$ cat src/rtl/daq_frame_tx_if.sv
// -----------------------------------------------------------------------------
// daq_frame_tx_if
//   Upstream handshake bundle between the sample-processing FSM (master) and
//   the DAQ frame transmitter (slave).
//
//   DIN       16  sample word from the sample FIFO
//   VALID      1  DIN/control qualifier
//   CE         1  pipeline clock enable; 0 = upstream stalled awaiting TXACK
//   CLR_CRC    1  clear the running CRC at this word boundary
//   LAST_WRD   1  final word of the event
//   TXACK      1  one-cycle acknowledge back to the upstream FSM
// -----------------------------------------------------------------------------
`timescale 1ns/1ps

interface daq_frame_tx_if;
    logic [15:0] DIN;
    logic        VALID;
    logic        CE;
    logic        CLR_CRC;
    logic        LAST_WRD;
    logic        TXACK;

    modport master (
        output DIN, VALID, CE, CLR_CRC, LAST_WRD,
        input  TXACK
    );

    modport slave (
        input  DIN, VALID, CE, CLR_CRC, LAST_WRD,
        output TXACK
    );
endinterface

$ cat src/rtl/daq_frame_tx.sv
// -----------------------------------------------------------------------------
// daq_frame_tx
//   Frames the sequenced DAQ sample words for the optical-link transceiver:
//   idle fill, start-of-frame, payload, end-of-frame. Raises TXACK to release
//   the upstream FSM, keeps a running CRC-16/CCITT over the payload and counts
//   completed frames.
//
//   Optional build macro DAQ_FRAME_CRC_APPEND_EN: appends the CRC as an extra
//   data word (state encoding 7) between the last payload word and EOF.
//
// Ports
//   CLK       in   1   system clock
//   RST       in   1   asynchronous, active-high reset
//   up        slave    DIN/VALID/CE/CLR_CRC/LAST_WRD in, TXACK out
//   LINK_RDY  in   1   transceiver TX reset done (synchronous to CLK)
//   TX_DATA   out 16   word to transceiver
//   TX_K      out  2   charisk per byte, bit0 = low byte
//   CRC       out 16   running CRC
//   FRM_CNT   out 16   completed-frame count
//   ABORT     out  1   sticky: a frame was aborted by LINK_RDY loss
//   TX_STATE  out  3   FSM state, for debug
// -----------------------------------------------------------------------------
`timescale 1ns/1ps

module daq_frame_tx #(
    parameter int unsigned PIPE_DEPTH = 2,  // 1..4
    parameter int unsigned SOF_GAP    = 2,  // 0..15
    parameter int unsigned EOF_GAP    = 4   // 1..15
) (
    input  logic           CLK,
    input  logic           RST,
    daq_frame_tx_if.slave  up,
    input  logic           LINK_RDY,
    output logic [15:0]    TX_DATA,
    output logic [1:0]     TX_K,
    output logic [15:0]    CRC,
    output logic [15:0]    FRM_CNT,
    output logic           ABORT,
    output logic [2:0]     TX_STATE
);

    localparam logic [15:0] IDLE_WORD = 16'h50BC;  // K28.5 / D16.2
    localparam logic [15:0] SOF_WORD  = 16'h50FB;  // K27.7
    localparam logic [15:0] EOF_WORD  = 16'h50FD;  // K29.7
    localparam logic [1:0]  K_CTRL    = 2'b01;
    localparam logic [1:0]  K_DATA    = 2'b00;
    localparam logic [15:0] CRC_INIT  = 16'hFFFF;

    localparam logic [3:0] SOF_LAST = (SOF_GAP > 0) ? 4'(SOF_GAP - 1) : 4'd0;
    localparam logic [3:0] EOF_LAST = (EOF_GAP > 0) ? 4'(EOF_GAP - 1) : 4'd0;

    typedef enum logic [2:0] {
        S_IDLE = 3'd0,
        S_SOF  = 3'd1,
        S_GAP1 = 3'd2,
        S_ACK  = 3'd3,
        S_DATA = 3'd4,
        S_EOF  = 3'd5,
        S_GAP2 = 3'd6
`ifdef DAQ_FRAME_CRC_APPEND_EN
        , S_CRC = 3'd7
`endif
    } state_t;

    typedef struct packed {
        logic [15:0] din;
        logic        vld;
        logic        last;
        logic        clr;
    } stage_t;

    // CRC-16/CCITT (poly 0x1021), MSB first, one 16-bit word per call.
    function automatic logic [15:0] crc16_word(input logic [15:0] crc_in,
                                               input logic [15:0] d);
        logic [15:0] c;
        logic [15:0] s;
        logic        fb;
        c = crc_in;
        s = d;
        for (int unsigned i = 0; i < 16; i++) begin
            fb = c[15] ^ s[15];
            c  = {c[14:0], 1'b0} ^ (fb ? 16'h1021 : 16'h0000);
            s  = {s[14:0], 1'b0};
        end
        return c;
    endfunction

    // ------------------------------------------------------------------
    // Input pipeline: shifts only on CE, head is the last stage.
    // ------------------------------------------------------------------
    stage_t stg_in;
    stage_t pipe [PIPE_DEPTH];
    stage_t head;

    assign stg_in = {up.DIN, up.VALID, up.LAST_WRD, up.CLR_CRC};
    assign head   = pipe[PIPE_DEPTH-1];

    for (genvar g = 0; g < PIPE_DEPTH; g++) begin : g_pipe
        if (g == 0) begin : g_first
            always_ff @(posedge CLK or posedge RST) begin
                if (RST)        pipe[0] <= '0;
                else if (up.CE) pipe[0] <= stg_in;
            end
        end else begin : g_next
            always_ff @(posedge CLK or posedge RST) begin
                if (RST)        pipe[g] <= '0;
                else if (up.CE) pipe[g] <= pipe[g-1];
            end
        end
    end

    // ------------------------------------------------------------------
    // FSM. The output registers are loaded on the same edge as the state
    // register with the word belonging to the state being entered, so
    // TX_STATE always labels the word currently on TX_DATA. The last payload
    // word is emitted while still in DATA; eof_pend then forces the exit on
    // the following cycle.
    // ------------------------------------------------------------------
    state_t      state, next_state;
    logic [3:0]  gap_cnt, gap_d;
    logic        eof_pend, eof_pend_d;
    logic [15:0] nxt_data;
    logic [1:0]  nxt_k;
    logic        nxt_ack;
    logic        emit;
    logic        frm_inc;
    logic        set_abort;

    logic [15:0] tx_data_q;
    logic [1:0]  tx_k_q;
    logic        txack_q;
    logic [15:0] crc_q;
    logic [15:0] frm_cnt_q;
    logic        abort_q;

    always_ff @(posedge CLK or posedge RST) begin
        if (RST) state <= S_IDLE;
        else     state <= next_state;
    end

    always_comb begin
        next_state = state;
        gap_d      = gap_cnt;
        eof_pend_d = eof_pend;
        nxt_data   = IDLE_WORD;
        nxt_k      = K_CTRL;
        nxt_ack    = 1'b0;
        emit       = 1'b0;
        frm_inc    = 1'b0;
        set_abort  = 1'b0;

        if (state != S_IDLE && !LINK_RDY) begin
            next_state = S_IDLE;
            eof_pend_d = 1'b0;
            set_abort  = 1'b1;
        end else begin
            case (state)
                S_IDLE: begin
                    if (LINK_RDY && !up.CE && up.VALID) begin
                        next_state = S_SOF;
                        nxt_data   = SOF_WORD;
                    end
                end
                S_SOF: begin
                    gap_d = '0;
                    if (SOF_GAP == 0) begin
                        next_state = S_ACK;
                        nxt_ack    = 1'b1;
                    end else begin
                        next_state = S_GAP1;
                    end
                end
                S_GAP1: begin
                    if (gap_cnt == SOF_LAST) begin
                        next_state = S_ACK;
                        nxt_ack    = 1'b1;
                    end else begin
                        gap_d = gap_cnt + 4'd1;
                    end
                end
                S_ACK: begin
                    next_state = S_DATA;
                end
                S_DATA: begin
                    if (eof_pend) begin
                        eof_pend_d = 1'b0;
`ifdef DAQ_FRAME_CRC_APPEND_EN
                        next_state = S_CRC;
                        nxt_data   = crc_q;
                        nxt_k      = K_DATA;
`else
                        next_state = S_EOF;
                        nxt_data   = EOF_WORD;
                        frm_inc    = 1'b1;
`endif
                    end else if (up.CE && head.vld) begin
                        emit     = 1'b1;
                        nxt_data = head.din;
                        nxt_k    = K_DATA;
                        if (head.last) eof_pend_d = 1'b1;
                    end
                end
`ifdef DAQ_FRAME_CRC_APPEND_EN
                S_CRC: begin
                    next_state = S_EOF;
                    nxt_data   = EOF_WORD;
                    frm_inc    = 1'b1;
                end
`endif
                S_EOF: begin
                    next_state = S_GAP2;
                    gap_d      = '0;
                end
                S_GAP2: begin
                    if (gap_cnt == EOF_LAST) next_state = S_IDLE;
                    else                     gap_d = gap_cnt + 4'd1;
                end
                default: begin
                    next_state = S_IDLE;
                end
            endcase
        end
    end

    always_ff @(posedge CLK or posedge RST) begin
        if (RST) begin
            tx_data_q <= IDLE_WORD;
            tx_k_q    <= K_CTRL;
            txack_q   <= 1'b0;
            crc_q     <= CRC_INIT;
            frm_cnt_q <= '0;
            abort_q   <= 1'b0;
            gap_cnt   <= '0;
            eof_pend  <= 1'b0;
        end else begin
            tx_data_q <= nxt_data;
            tx_k_q    <= nxt_k;
            txack_q   <= nxt_ack;
            gap_cnt   <= gap_d;
            eof_pend  <= eof_pend_d;
            if (frm_inc)   frm_cnt_q <= frm_cnt_q + 16'd1;
            if (set_abort) abort_q   <= 1'b1;
            // A clear on the transmitted word applies before that word is folded in.
            if (emit)                    crc_q <= crc16_word(head.clr ? CRC_INIT : crc_q, head.din);
            else if (up.CE && head.clr)  crc_q <= CRC_INIT;
        end
    end

    assign up.TXACK = txack_q;
    assign TX_DATA  = tx_data_q;
    assign TX_K     = tx_k_q;
    assign CRC      = crc_q;
    assign FRM_CNT  = frm_cnt_q;
    assign ABORT    = abort_q;
    assign TX_STATE = state;

endmodule
$ cat src/flat_wrapper.sv
// flat-port wrapper written by rule: the top's interface ports become plain ports
module daq_frame_tx_flat 
#(
    parameter int unsigned PIPE_DEPTH = 2,         
    parameter int unsigned SOF_GAP    = 2,          
    parameter int unsigned EOF_GAP    = 4           
)
  (CLK, RST, LINK_RDY, TX_DATA, TX_K, CRC, FRM_CNT, ABORT, TX_STATE, up_DIN, up_VALID, up_CE, up_CLR_CRC, up_LAST_WRD, up_TXACK);
  daq_frame_tx_if up_i ();
  input  logic CLK;
  input  logic RST;
  input  logic LINK_RDY;
  output logic [15:0] TX_DATA;
  output logic [1:0] TX_K;
  output logic [15:0] CRC;
  output logic [15:0] FRM_CNT;
  output logic ABORT;
  output logic [2:0] TX_STATE;
  input wire logic [$bits(up_i.DIN)-1:0] up_DIN;
  input wire logic [$bits(up_i.VALID)-1:0] up_VALID;
  input wire logic [$bits(up_i.CE)-1:0] up_CE;
  input wire logic [$bits(up_i.CLR_CRC)-1:0] up_CLR_CRC;
  input wire logic [$bits(up_i.LAST_WRD)-1:0] up_LAST_WRD;
  output wire logic [$bits(up_i.TXACK)-1:0] up_TXACK;
  assign up_i.DIN = up_DIN;
  assign up_i.VALID = up_VALID;
  assign up_i.CE = up_CE;
  assign up_i.CLR_CRC = up_CLR_CRC;
  assign up_i.LAST_WRD = up_LAST_WRD;
  assign up_TXACK = up_i.TXACK;
  daq_frame_tx #(.PIPE_DEPTH(PIPE_DEPTH), .SOF_GAP(SOF_GAP), .EOF_GAP(EOF_GAP)) u_core (.CLK(CLK), .RST(RST), .up(up_i), .LINK_RDY(LINK_RDY), .TX_DATA(TX_DATA), .TX_K(TX_K), .CRC(CRC), .FRM_CNT(FRM_CNT), .ABORT(ABORT), .TX_STATE(TX_STATE));
endmodule
$ cat config.mk
export PLATFORM = ihp-sg13g2
export DESIGN_NAME = daq_frame_tx_flat
export DESIGN_NICKNAME = d
export VERILOG_FILES = /design/src/rtl/daq_frame_tx_if.sv /design/src/rtl/daq_frame_tx.sv /design/src/flat_wrapper.sv
export SDC_FILE = /design/constraint.sdc
export NUM_CORES = 1
export LEC_CHECK = 0
export BUFFER_PORTS_ARGS = -buffer_cell sg13g2_buf_2
export CORE_MARGIN = 20
export CORE_UTILIZATION = 55
export DETAILED_ROUTE_END_ITERATION = 12
export HOLD_SLACK_MARGIN = 0.06
export PLACE_DENSITY = 0.8
export SKIP_LAST_GASP = 1
export SLEW_MARGIN = 20
export SYNTH_ARGS = -nofsm -noshare
export SYNTH_HDL_FRONTEND = slang
export SYNTH_SLANG_ARGS = --single-unit
$ cat constraint.sdc
create_clock -name CLK -period 2 [get_ports CLK]
set_input_delay 0 -clock CLK [delete_from_list [all_inputs] [get_ports CLK]]
set_output_delay 0 -clock CLK [all_outputs]
set_load 0.01 [all_outputs]
==> results of run 1 <==
[how the worst min path moves through the flow]
stage	startpoint	endpoint	slack [ns]	cells after the start
4_1_cts	up_DIN[2]	u_core.pipe[24]	0.19	3
5_1_grt	up_DIN[14]	u_core.pipe[36]	0.17	3
2_1_floorplan	up_DIN[0]	u_core.pipe[22]	0.13	1
3_5_place_dp	up_DIN[8]	u_core.pipe[30]	0.19	2
3_3_place_gp	up_DIN[12]	u_core.pipe[34]	0.19	2
6_report	up_DIN[2]	u_core.pipe[24]	0.21	3
[cell type report]
| cell class | count | area [um^2] |
|---|---|---|
| Fill cell | 653 | 4560 |
| Multi-Input combinational cell | 257 | 3070 |
| Inverter | 39 | 212 |
| Clock buffer | 17 | 392 |
| Tie cell | 1 | 7.26 |
| Sequential cell | 97 | 4750 |
| Clock inverter | 15 | 81.6 |
| Timing Repair Buffer | 133 | 1320 |
[cells in the final DEF, fill, tap and decap left out, drive strengths merged, types with 2 or more instances in the layout]
| master | instances |
|---|---|
| nor4 | 5 |
| a22oi | 2 |
| nand4 | 4 |
| and2 | 8 |
| nand2b | 6 |
| nand2 | 24 |
| nor3 | 2 |
| nand3 | 18 |
| dfrbpq | 97 |
| xnor2 | 56 |
| a221oi | 2 |
| buf | 126 |
| xor2 | 20 |
| mux2 | 37 |
| or3 | 2 |
| inv | 54 |
| and3 | 4 |
| a21o | 2 |
| o21ai | 24 |
| dlygate4sd3 | 24 |
| or2 | 2 |
| a21oi | 7 |
| nor2 | 29 |
[per-layer routing]
layer / up-vias / part of all wire, %
Metal1: 1700 / -
Metal2: 1455 / 58
Metal3: 53 / 40
Metal4: 0 / 2.0
Metal5: - / 0
[where the power goes]
part           total (W)  internal, W  switching (W)
sequential       0.00284      0.00276      0.0000848
clock            0.00112     0.000627       0.000489
combinational   0.000672     0.000327       0.000345
[flip-flops by register name, summed over array words and instances, names as in the netlist, 3 cells and up]
signal	flops
u_core.CRC	16
u_core.FRM_CNT	16
u_core.TX_DATA	16
u_core.TX_STATE	3
u_core.gap_cnt	4
u_core.head	19
u_core.pipe	19
[worst reg2reg max path: stages (launching register included)]
cell and delay (ns):
dfrbpq_1 0.22, nor2_2 0.11, nand4_1 0.29, nor4_2 0.24
and3_2 0.21, and3_2 0.17, nand3_1 0.11, xnor2_1 0.11
[kinds of logic (layout without fill, tap and decap cells)]
family,after synthesis,after routing,synth area share [%]
simple gates,107,107,11.3
flops,97,97,57.1
xor+xnor,76,76,13.2
buf+inv,63,204,5.97
compound gates,37,37,4.29
mux,37,37,8.06
other cells,1,1,0.0871
[stage by stage]
stage	utilization [%]	hold WS [ns]	total power [W]	setup slack [ns]	cell area [um^2]
global placement	62.3	0.189	0.00347	0.517	8970
detailed placement	62.3	0.189	0.00350	0.439	8970
floorplan	-	0.129	0.00337	0.121	8330
finish	68.3	0.208	0.00463	0.422	9840
CTS	68.3	0.193	0.00464	0.413	9840
global route	68.3	0.172	0.00479	0.287	9840
[repair_timing]
action                                 in CTS  in global routing
hold buffers                               24                  0
endpoints found under the hold margin      38                  0
gates resized for setup                     0                  0
==> results.txt, run 1 <==
----------------------------------------------------
[Finish]
  Area growth from synthesis to layout ... 18.1%
  Final Instance Count excl. Fillers ... 559
  Total Nets Final ... 569
  Fraction of layout instances using a drive strength above 1 ... 17.7%
  # diodes ... 0

[Drt]
  Wire length per cell ... 25.6 um
  Iteration-0 DRC count of the detailed router ... 155
  Detail Route Antenna Nets ... 0
  Final routed DRC violation total ... 0
  Drt total wl ... 14300 um
  Metal2 wire length ... 8310 um
  First-pass iteration count of the detailed router ... 4
  Vias post-DR ... 3208
  Post-detailed-route via-to-cell ratio ... 5.74
  Sum of Metal3 wire segment lengths after detailed routing ... 5740 um
  Detail Route Metal4 WL ... 283 um

[Power and ir drop]
  Leakage power summed over all cells ... 352 nW
  Max VDD drop ... 8.50 mV
  Ratio of total power to cell area ... 470 nW/um^2

[Worst setup path]
  Depth of the worst register-to-register path ... 7
  Critical path depth in cells ... 7
  Critical R2R Capture ... u_core.FRM_CNT[15]
  Critical path's largest stage delay ... 0.29 ns
  Kind of end point of the critical path ... register
  Kind of cell adding the most delay to the critical path ... simple AND/OR/NAND/NOR gates
  Type of the worst setup path ... reg -> reg
  Buf/Inv on CP ... 0
  Master of the slowest instance on the critical path ... nand4_1
  CP Launch Point ... u_core.TX_STATE[0]
  Critical path fanouts, max ... 6
  Flop2flop setup slack ... 0.42 ns
  Startpoint of the worst register-to-register path ... u_core.TX_STATE[0]
  Required time at the worst-slack endpoint ... 2.22 ns
  Cell breakdown of the critical path ... nor2_2 -> nand4_1 -> nor4_2 -> and3_2 -> and3_2 -> nand3_1 -> xnor2_1
  Crit start category ... register
  Data arrival time at the worst-slack endpoint ... 1.80 ns
  Cell mode on critical path ... and3_2
  Worst setup endpoint ... u_core.FRM_CNT[15]

[Run status]
  Violations in the final reports ... fanout limit
  Result of the run ... complete, but fails checks

[Floorplan]
  Core region area ... 14400 um^2
  Number of placement rows ... 31
  Initial cell density of the core ... 57.8%
  Tapcell count ... 0
  X dimension of the die ... 163 um
  Vert. Die Dim ... 163 um
  Number of placed I/O pins ... 78
  Die outline area ... 26600 um^2

[STA]
  RSZ-0062 raised after global routing ... false
  Transition time at the pin with the least slew margin ... 0.294 ns
  Share of the clock period used by the worst path ... 78.9%
  Hold Violations, Final ... 0
  # setup viols final ... 0
  Sum of negative setup slack ... 0 ns
  Number of max-fanout violations in the final report ... 1
  Worst-case clock skew ... 0.00499 ns
  Max frequency ... 634 MHz
  Min cycle time layout ... 1.58 ns
  Worst relative slew slack ... 88.3%
  Max-slew violation total from the final report ... 0

[Global routing]
  Initial antenna violation count ... 0
  Global-route track usage on Metal2 ... 21.1%
  Routing layer with the top usage in global route ... Metal2
  Via count of the first global-routing pass ... 3400
  Total global-route track usage ... 7.66%
  Overall overflow remaining after global route ... 0
  Global-route Metal3 utilization ... 10.8%
  First-pass GRT wire length ... 22700 um
  Fraction of Metal4 tracks used by global routing ... 0%
  Pin count of the biggest net entering global routing ... 17

[Clock tree]
  CTS H-Tree Depth ... 4
  Clock Sink Count ... 97
  Clock latency reported for the late side of the worst-skew pair ... 0.34 ns
  Num CTS Buffers ... 17
  Clock tree root buffer cell ... buf_4
  Clock-pin slew reported for the worst setup and hold paths after clock tree synthesis ... 0.04 ns
  Post-CTS setup buffer count ... 0
  Clock Path Buffers ... 2
  CTS tree ... done

[Synth]
  Synthesized instance count ... 418
  Top post-synthesis cells by area ... dfrbpq_1, xnor2_1, mux2_1
  Number of library cell types mapped by synthesis ... 33
  Proportion of synthesized chip area in sequential cells ... 57.1%
  Synthesized netlist net count ... 441
  Cell accounting for the most synthesized area ... dfrbpq_1
  Area share of the largest cell type after synthesis ... 57.1%
  Post-synth top cells ... dfrbpq_1, xnor2_1, inv_1
  Syn Area/Cell ... 19.9 um^2
  Most frequent cell after synthesis ... dfrbpq_1
  Area of the mapped netlist ... 8330 um^2
  Register bit count reported by yosys ... 97
  Dominant synthesized flop cell ... dfrbpq_1
  Count of warnings emitted by yosys ... 1

[Min path]
  Hold Crit Class ... in -> reg

[Placement]
  Final RePlAce weighted congestion ... 0.485
  IO buf count ... 76
  Instance count after placement with tap cells included ... 503
  Detailed placement HPWL ... 10800 um

[Run]
  Number of violations of the max-capacitance limit ... 0

----------------------------------------------------
(Power assumes the default switching activity.)
==> inputs of run 2 (changes only) <==
CORE_UTILIZATION = 51   (was 55)
PLACE_DENSITY = 0.78   (was 0.8)
clock period = 1.25 ns   (was 2 ns; I/O delays follow)
==> run 2 against run 1 <==
Net effect: power rose by 64%; utilization shrank 2.4 points; register-to-register slack worse by 0.48 ns; sequential share of layout area fell by 2.7 points; critical endpoint unchanged; cell count is 11% higher; the flow finishes with violations (fanout limit, setup timing); first-iteration DRC count is 30% lower; hold slack worse by 0.024 ns; die area is 5.9% higher; sequential power up 60%; clock skew rose by 0.0022 ns; flip-flop and latch count unchanged; routed wire length is 3.5% higher.
==> results.txt, run 2 (synthesis results as in run 1) <==
----------------------------------------------------
[STA]
  RSZ-0062 raised after global routing ... true
  Share of the clock period used by the worst path ... 104% (+26 points)
  Min cycle time layout ... 1.31 ns (-0.272 ns)
  Max frequency ... 766 MHz (+21%)
  Smallest setup slack after layout ... -0.0559 ns (-0.478 ns)
  Transition time at the pin with the least slew margin ... 0.260 ns (-0.0347 ns)
  Max-slew violation total from the final report ... 0 (unchanged)
  Worst-case clock skew ... 0.00719 ns (+0.00220 ns)
  # setup viols final ... 3 (+3)
  Hold Violations, Final ... 0 (unchanged)
  Worst relative slew slack ... 89.6% (+1.4 points)
  Number of max-fanout violations in the final report ... 1 (unchanged)

[Floorplan]
  Die outline area ... 28200 um^2 (+5.9%)
  Vert. Die Dim ... 168 um (+2.9%)
  Core region area ... 15900 um^2 (+10%)
  Number of placed I/O pins ... 78 (unchanged)
  X dimension of the die ... 168 um (+2.9%)
  Tapcell count ... 0 (unchanged)
  Number of placement rows ... 33 (+6.5%)
  Initial cell density of the core ... 52.5% (-5.4 points)

[Placement]
  Placed instance area ... 9290 um^2 (+3.5%)
  Detailed placement HPWL ... 11100 um (+2.3%)
  IO buf count ... 76 (unchanged)
  Final RePlAce weighted congestion ... 0.495 (+2.1%)

[Clock tree]
  Clock-pin slew reported for the worst setup and hold paths after clock tree synthesis ... 0.04 ns (about the same)
  Clock Path Buffers ... 2 (unchanged)
  Num CTS Buffers ... 17 (unchanged)
  Clock Sink Count ... 97 (unchanged)
  CTS H-Tree Depth ... 4 (unchanged)
  Clock tree root buffer cell ... buf_4
  CTS tree ... done
  Clock latency reported for the late side of the worst-skew pair ... 0.33 ns (about the same)

[Worst setup path]
  Data arrival time at the worst-slack endpoint ... 1.52 ns (-0.28 ns)
  Cell mode on critical path ... and3_2
  Startpoint of the worst register-to-register path ... u_core.TX_STATE[2]
  Critical path's largest stage delay ... 0.19 ns (-0.10 ns)
  CP Launch Point ... u_core.TX_STATE[2]
  Master of the slowest instance on the critical path ... dfrbpq_2
  Kind of end point of the critical path ... register
  Cell breakdown of the critical path ... and2_2 -> nand4_1 -> nor4_2 -> and3_2 -> and3_2 -> nand3_1 -> xnor2_1
  Critical path fanouts, max ... 3 (-3)
  Type of the worst setup path ... reg -> reg
  Required time at the worst-slack endpoint ... 1.46 ns (-0.76 ns)
  Crit start category ... register

[Drt]
  Wire length per cell ... 23.9 um (-6.9%)
  Final routed DRC violation total ... 0 (unchanged)
  Vias post-DR ... 3463 (+7.9%)
  Post-detailed-route via-to-cell ratio ... 5.58 (-2.8%)
  Iteration-0 DRC count of the detailed router ... 109 (-30%)
  Drt total wl ... 14800 um (+3.5%)
  Detail Route Antenna Nets ... 0 (unchanged)
  First-pass iteration count of the detailed router ... 4 (unchanged)

[Power and ir drop]
  Power spent charging and discharging nets ... 0.00151 W (+64%)
  Ratio of total power to cell area ... 726 nW/um^2 (+54%)
  Fraction of power consumed by combinational cells ... 17.0% (+2.5 points)
  Power Internal ... 0.00609 W (+64%)
  Leakage power summed over all cells ... 417 nW (+19%)
  Sw Share ... 19.8% (about the same)
  Total power consumption of the routed design ... 0.00759 W (+64%)
  Part of the power in the clock network ... 23.3% (-0.8 points)
  Power share of the sequential group ... 59.7% (-1.7 points)
  Max VDD drop ... 9.82 mV (+15%)

[Finish]
  Post-route cell area ... 10500 um^2 (+6.3%)
  Total Nets Final ... 631 (+11%)
  Most frequent cells in the layout ... buf_2, dfrbpq_1, buf_1
  Fraction of layout instances using a drive strength above 1 ... 21.7% (+4.0 points)
  # diodes ... 0 (unchanged)
  Most common cell after layout, fill and taps aside ... buf_2
  Area growth from synthesis to layout ... 25.6%

[Global routing]
  Total global-route track usage ... 7.09% (-0.58 points)
  Pin count of the biggest net entering global routing ... 17 (unchanged)
  Via count of the first global-routing pass ... 3589 (+5.6%)
  First-pass GRT wire length ... 22900 um (+0.95%)
  Initial antenna violation count ... 0 (unchanged)
  Overall overflow remaining after global route ... 0 (unchanged)

[Run status]
  Result of the run ... complete, but fails checks
  Violations in the final reports ... fanout limit, setup timing

[Min path]
  Hold Crit Class ... in -> reg
  Startpoint of the worst hold path ... LINK_RDY

[Run]
  Number of violations of the max-capacitance limit ... 0 (unchanged)

----------------------------------------------------
run 2: repair_timing:
item / 4_1_cts / 5_1_grt
pin swaps: 15 / 25
hold buffers: 29 / 0
resized for setup: 2 / 23
setup endpoints to repair: 10 / 22
endpoints found under the hold margin: 36 / 0
setup buffers: 7 / 9
run 2: power by group through the flow:
| stage | Sequential, W | Combinational, W | Clock [W] |
|---|---|---|---|
| after global placement | 0.00456 | 0.00106 | 0 |
| after floorplan | 0.00453 | 0.000863 | 0 |
| after CTS | 0.00453 | 0.00120 | 0.00181 |
| after global routing | 0.00455 | 0.00138 | 0.00191 |
| final | 0.00453 | 0.00129 | 0.00177 |
| after detailed placement | 0.00457 | 0.00109 | 0 |
run 2: per-stage QoR:
stage | hold slack (ns) | TNS, ns | std cells | setup slack [ns] | util (%)
after floorplan | 0.129 | -0.377 | 418 | -0.162 | -
after global placement | 0.188 | 0 | 544 | 0.0118 | 58.6
after detailed placement | 0.189 | -0.194 | 544 | -0.0456 | 58.6
after CTS | 0.0953 | -0.00430 | 612 | -0.00430 | 64.9
after global routing | 0.177 | -0.951 | 621 | -0.139 | 65.9
final | 0.183 | -0.139 | 621 | -0.0559 | 65.9
run 2: path summary, 6_finish.rpt:
check,end,slack [ns],depth (start not counted)
min in group asynchronous,u_core.TX_DATA[9],0.28,3
setup / recovery,u_core.FRM_CNT[15],-0.06,7
hold / removal,u_core.FRM_CNT[1],0.18,6
max in group asynchronous,u_core.ABORT,0.49,5
hold reg to reg,u_core.ABORT,0.28,2
setup reg to reg,u_core.FRM_CNT[15],-0.06,7
run 2: metal layers:
metal   routed length, um  part of all wire (%)  GRT usage [%]  vias to the layer above
Metal3               6030                    41           10.4                       90
Metal1                  -                     -              -                     1818
Metal4                446                   3.0              0                        3
Metal5                 23                  0.16              0                        -
Metal2               8330                    56           19.0                     1552
run 2: final cells by class:
class | count | area [um^2]
fillers | 718 | 5410
inverters | 39 | 214
tie cells | 1 | 7.26
clock buffers | 17 | 392
multi-input cells | 257 | 3110
repair buffers | 195 | 1890
clock inverters | 15 | 81.6
flip-flops and latches | 97 | 4770
run 2: worst max-delay path, delay by kind of cell (launching register included):
| family | cells | cell delay, ns |
|---|---|---|
| and+or+nand+nor | 6 | 0.90 |
| xor gates and xnor gates | 1 | 0.10 |
| DFF | 1 | 0.19 |
==> inputs of run 3 (changes only) <==
CORE_MARGIN = unset   (was 20)
==> run 3 against run 2 <==
Net effect: the run still ends with fanout limit, setup timing unresolved; power about the same; hold slack better by 0.026 ns; clock-buffer cell count is the same; critical path depth unchanged; maximum frequency is 0.81% higher; sequential power about the same; via count decreased by 0.29%; cell count unchanged; clock power about the same.
==> results.txt, run 3 (synthesis results as in run 1) <==
----------------------------------------------------
[Floorplan]
  Number of placed I/O pins ... 78 (unchanged)
  Vert. Die Dim ... 163 um (-3.0%)
  Die outline area ... 26500 um^2 (-5.9%)
  X dimension of the die ... 163 um (-3.0%)
  Tapcell count ... 0 (unchanged)
  Core region area ... 15900 um^2 (unchanged)
  Initial cell density of the core ... 52.5% (unchanged)
  Number of placement rows ... 33 (unchanged)

[Drt]
  Detail Route Metal4 WL ... 423 um (-5.2%)
  Drt total wl ... 14700 um (-1.2%)
  Sum of Metal3 wire segment lengths after detailed routing ... 6160 um (+2.2%)
  Wire length per cell ... 23.6 um (-1.2%)
  Post-detailed-route via-to-cell ratio ... 5.56 (-0.29%)
  Iteration-0 DRC count of the detailed router ... 225 (+110%)
  Detail Route Antenna Nets ... 0 (unchanged)
  Metal2 wire length ... 8070 um (-3.1%)
  Final routed DRC violation total ... 0 (unchanged)
  First-pass iteration count of the detailed router ... 4 (unchanged)
  Vias post-DR ... 3453 (-0.29%)

[Placement]
  IO buf count ... 76 (unchanged)
  Detailed placement HPWL ... 11100 um (+0.51%)
  Instance count after placement with tap cells included ... 547 (+0.55%)
  Placed instance area ... 9330 um^2 (+0.45%)
  Final RePlAce weighted congestion ... 0.474 (-4.1%)

[Clock tree]
  Clock tree root buffer cell ... buf_4
  Clock-pin slew reported for the worst setup and hold paths after clock tree synthesis ... 0.04 ns (about the same)
  CTS H-Tree Depth ... 4 (unchanged)
  Num CTS Buffers ... 17 (unchanged)
  CTS tree ... done
  Clock latency reported for the late side of the worst-skew pair ... 0.34 ns (about the same)
  Clock Sink Count ... 97 (unchanged)
  Clock Path Buffers ... 2 (unchanged)

[Finish]
  Total Nets Final ... 631 (unchanged)
  Fraction of layout instances using a drive strength above 1 ... 23.0% (+1.3 points)
  Most common cell after layout, fill and taps aside ... buf_2
  Area growth from synthesis to layout ... 25.1%
  Final Instance Count excl. Fillers ... 621 (unchanged)
  # diodes ... 0 (unchanged)
  Post-route cell area ... 10400 um^2 (-0.38%)
  Most frequent cells in the layout ... buf_2, dfrbpq_1, buf_1

[STA]
  Max frequency ... 772 MHz (+0.81%)
  Worst-case clock skew ... 0.00600 ns (-0.00119 ns)
  Share of the clock period used by the worst path ... 104% (-0.84 points)
  Hold Violations, Final ... 0 (unchanged)
  # setup viols final ... 5 (+2)
  Sum of negative setup slack ... -0.0851 ns (+0.0535 ns)
  Number of max-fanout violations in the final report ... 1 (unchanged)
  Transition time at the pin with the least slew margin ... 0.251 ns (-0.00858 ns)
  Max-slew violation total from the final report ... 0 (unchanged)
  RSZ-0062 raised after global routing ... true
  Smallest setup slack after layout ... -0.0454 ns (+0.0105 ns)
  Worst relative slew slack ... 90.0% (+0.34 points)
  Min cycle time layout ... 1.30 ns (-0.0105 ns)

[Min path]
  Hold Crit Class ... in -> reg

[Global routing]
  Pin count of the biggest net entering global routing ... 17 (unchanged)
  Total global-route track usage ... 7.72% (+0.63 points)
  Via count of the first global-routing pass ... 3598 (+0.25%)
  Overall overflow remaining after global route ... 0 (unchanged)
  Initial antenna violation count ... 0 (unchanged)
  First-pass GRT wire length ... 23200 um (+1.2%)

[Run status]
  Violations in the final reports ... fanout limit, setup timing
  Result of the run ... complete, but fails checks

[Worst setup path]
  Critical path fanouts, max ... 4 (+1)
  Type of the worst setup path ... reg -> reg
  Required time at the worst-slack endpoint ... 1.48 ns (+0.02 ns)
  Data arrival time at the worst-slack endpoint ... 1.52 ns (about the same)
  Kind of end point of the critical path ... register
  Crit start category ... register

[Power and ir drop]
  Max VDD drop ... 5.82 mV (-41%)
  Ratio of total power to cell area ... 729 nW/um^2 (+0.42%)
  Leakage power summed over all cells ... 412 nW (-1.2%)

[Run]
  Number of violations of the max-capacitance limit ... 0 (unchanged)

----------------------------------------------------
==> run 3: changes by cell type in the layout (fill, tap and decap cells not counted), moves of 3 or more <==
cell           change
buf_1              +6
dfrbpq_2           +5
nand2_2            +3
dlygate4sd3_1      -7
dfrbpq_1           -5
nand2_1            -3
==> run 3: repair_timing <==
action	CTS	global route
hold buffers	22	0
pin swaps	9	28
setup buffers	5	18
resized for setup	3	27
endpoints found under the setup margin	5	24
endpoints found under the hold margin	32	0
==> run 3: layer usage <==
layer / vias up / GRT usage [%] / part of all wire, %
Metal1: 1830 / - / -
Metal2: 1534 / 19.9 / 55
Metal3: 89 / 11.9 / 42
Metal4: 0 / 0 / 2.9
Metal5: - / 0 / 0
==> run 3: metrics by stage <==
step | utilization (%) | setup slack [ns] | power, W | hold slack, ns
3_3_place_gp | 58.8 | 0.00664 | 0.00564 | 0.188
4_1_cts | 64.3 | -0.00608 | 0.00753 | 0.198
2_1_floorplan | - | -0.162 | 0.00539 | 0.129
6_report | 65.6 | -0.0454 | 0.00760 | 0.209
3_5_place_dp | 58.8 | -0.0615 | 0.00568 | 0.191
5_1_grt | 65.6 | -0.0957 | 0.00789 | 0.179
==> run 3: area by class of cell <==
type	count	area (um^2)
Clock buffer	17	392
Clock inverter	15	81.6
Fill cell	767	5450
Inverter	39	214
Multi-Input combinational cell	257	3120
Sequential cell	97	4780
Tie cell	1	7.26
Timing Repair Buffer	195	1830
==> run 3: path summary, 6_finish.rpt <==
kind                            cells after the start  slack (ns)               start                  to
min in group asynchronous                           3        0.32                 RST      u_core.CRC[15]
worst min register to register                      1        0.28  u_core.FRM_CNT[15]  u_core.FRM_CNT[15]
worst max-delay path                                7       -0.05      u_core.CRC[14]      u_core.CRC[14]
worst min-delay path                                3        0.21          up_DIN[12]     u_core.pipe[34]
worst max register to register                      7       -0.05      u_core.CRC[14]      u_core.CRC[14]
max in group asynchronous                           5        0.52                 RST      u_core.head[2]
==> run 3: worst max-delay path: stages, from the launching register on <==
cell,delay [ns]
dfrbpq_2,0.20
xnor2_1,0.09
nor2_1,0.08
xnor2_1,0.13
xnor2_1,0.22
xor2_1,0.22
xnor2_1,0.12
a21o_1,0.12
==> run 3: report_power, final <==
part | internal, W | switching, W
logic | 0.000651 | 0.000616
registers | 0.00442 | 0.000122
clock network | 0.00100 | 0.000785
total | 0.00607 | 0.00152
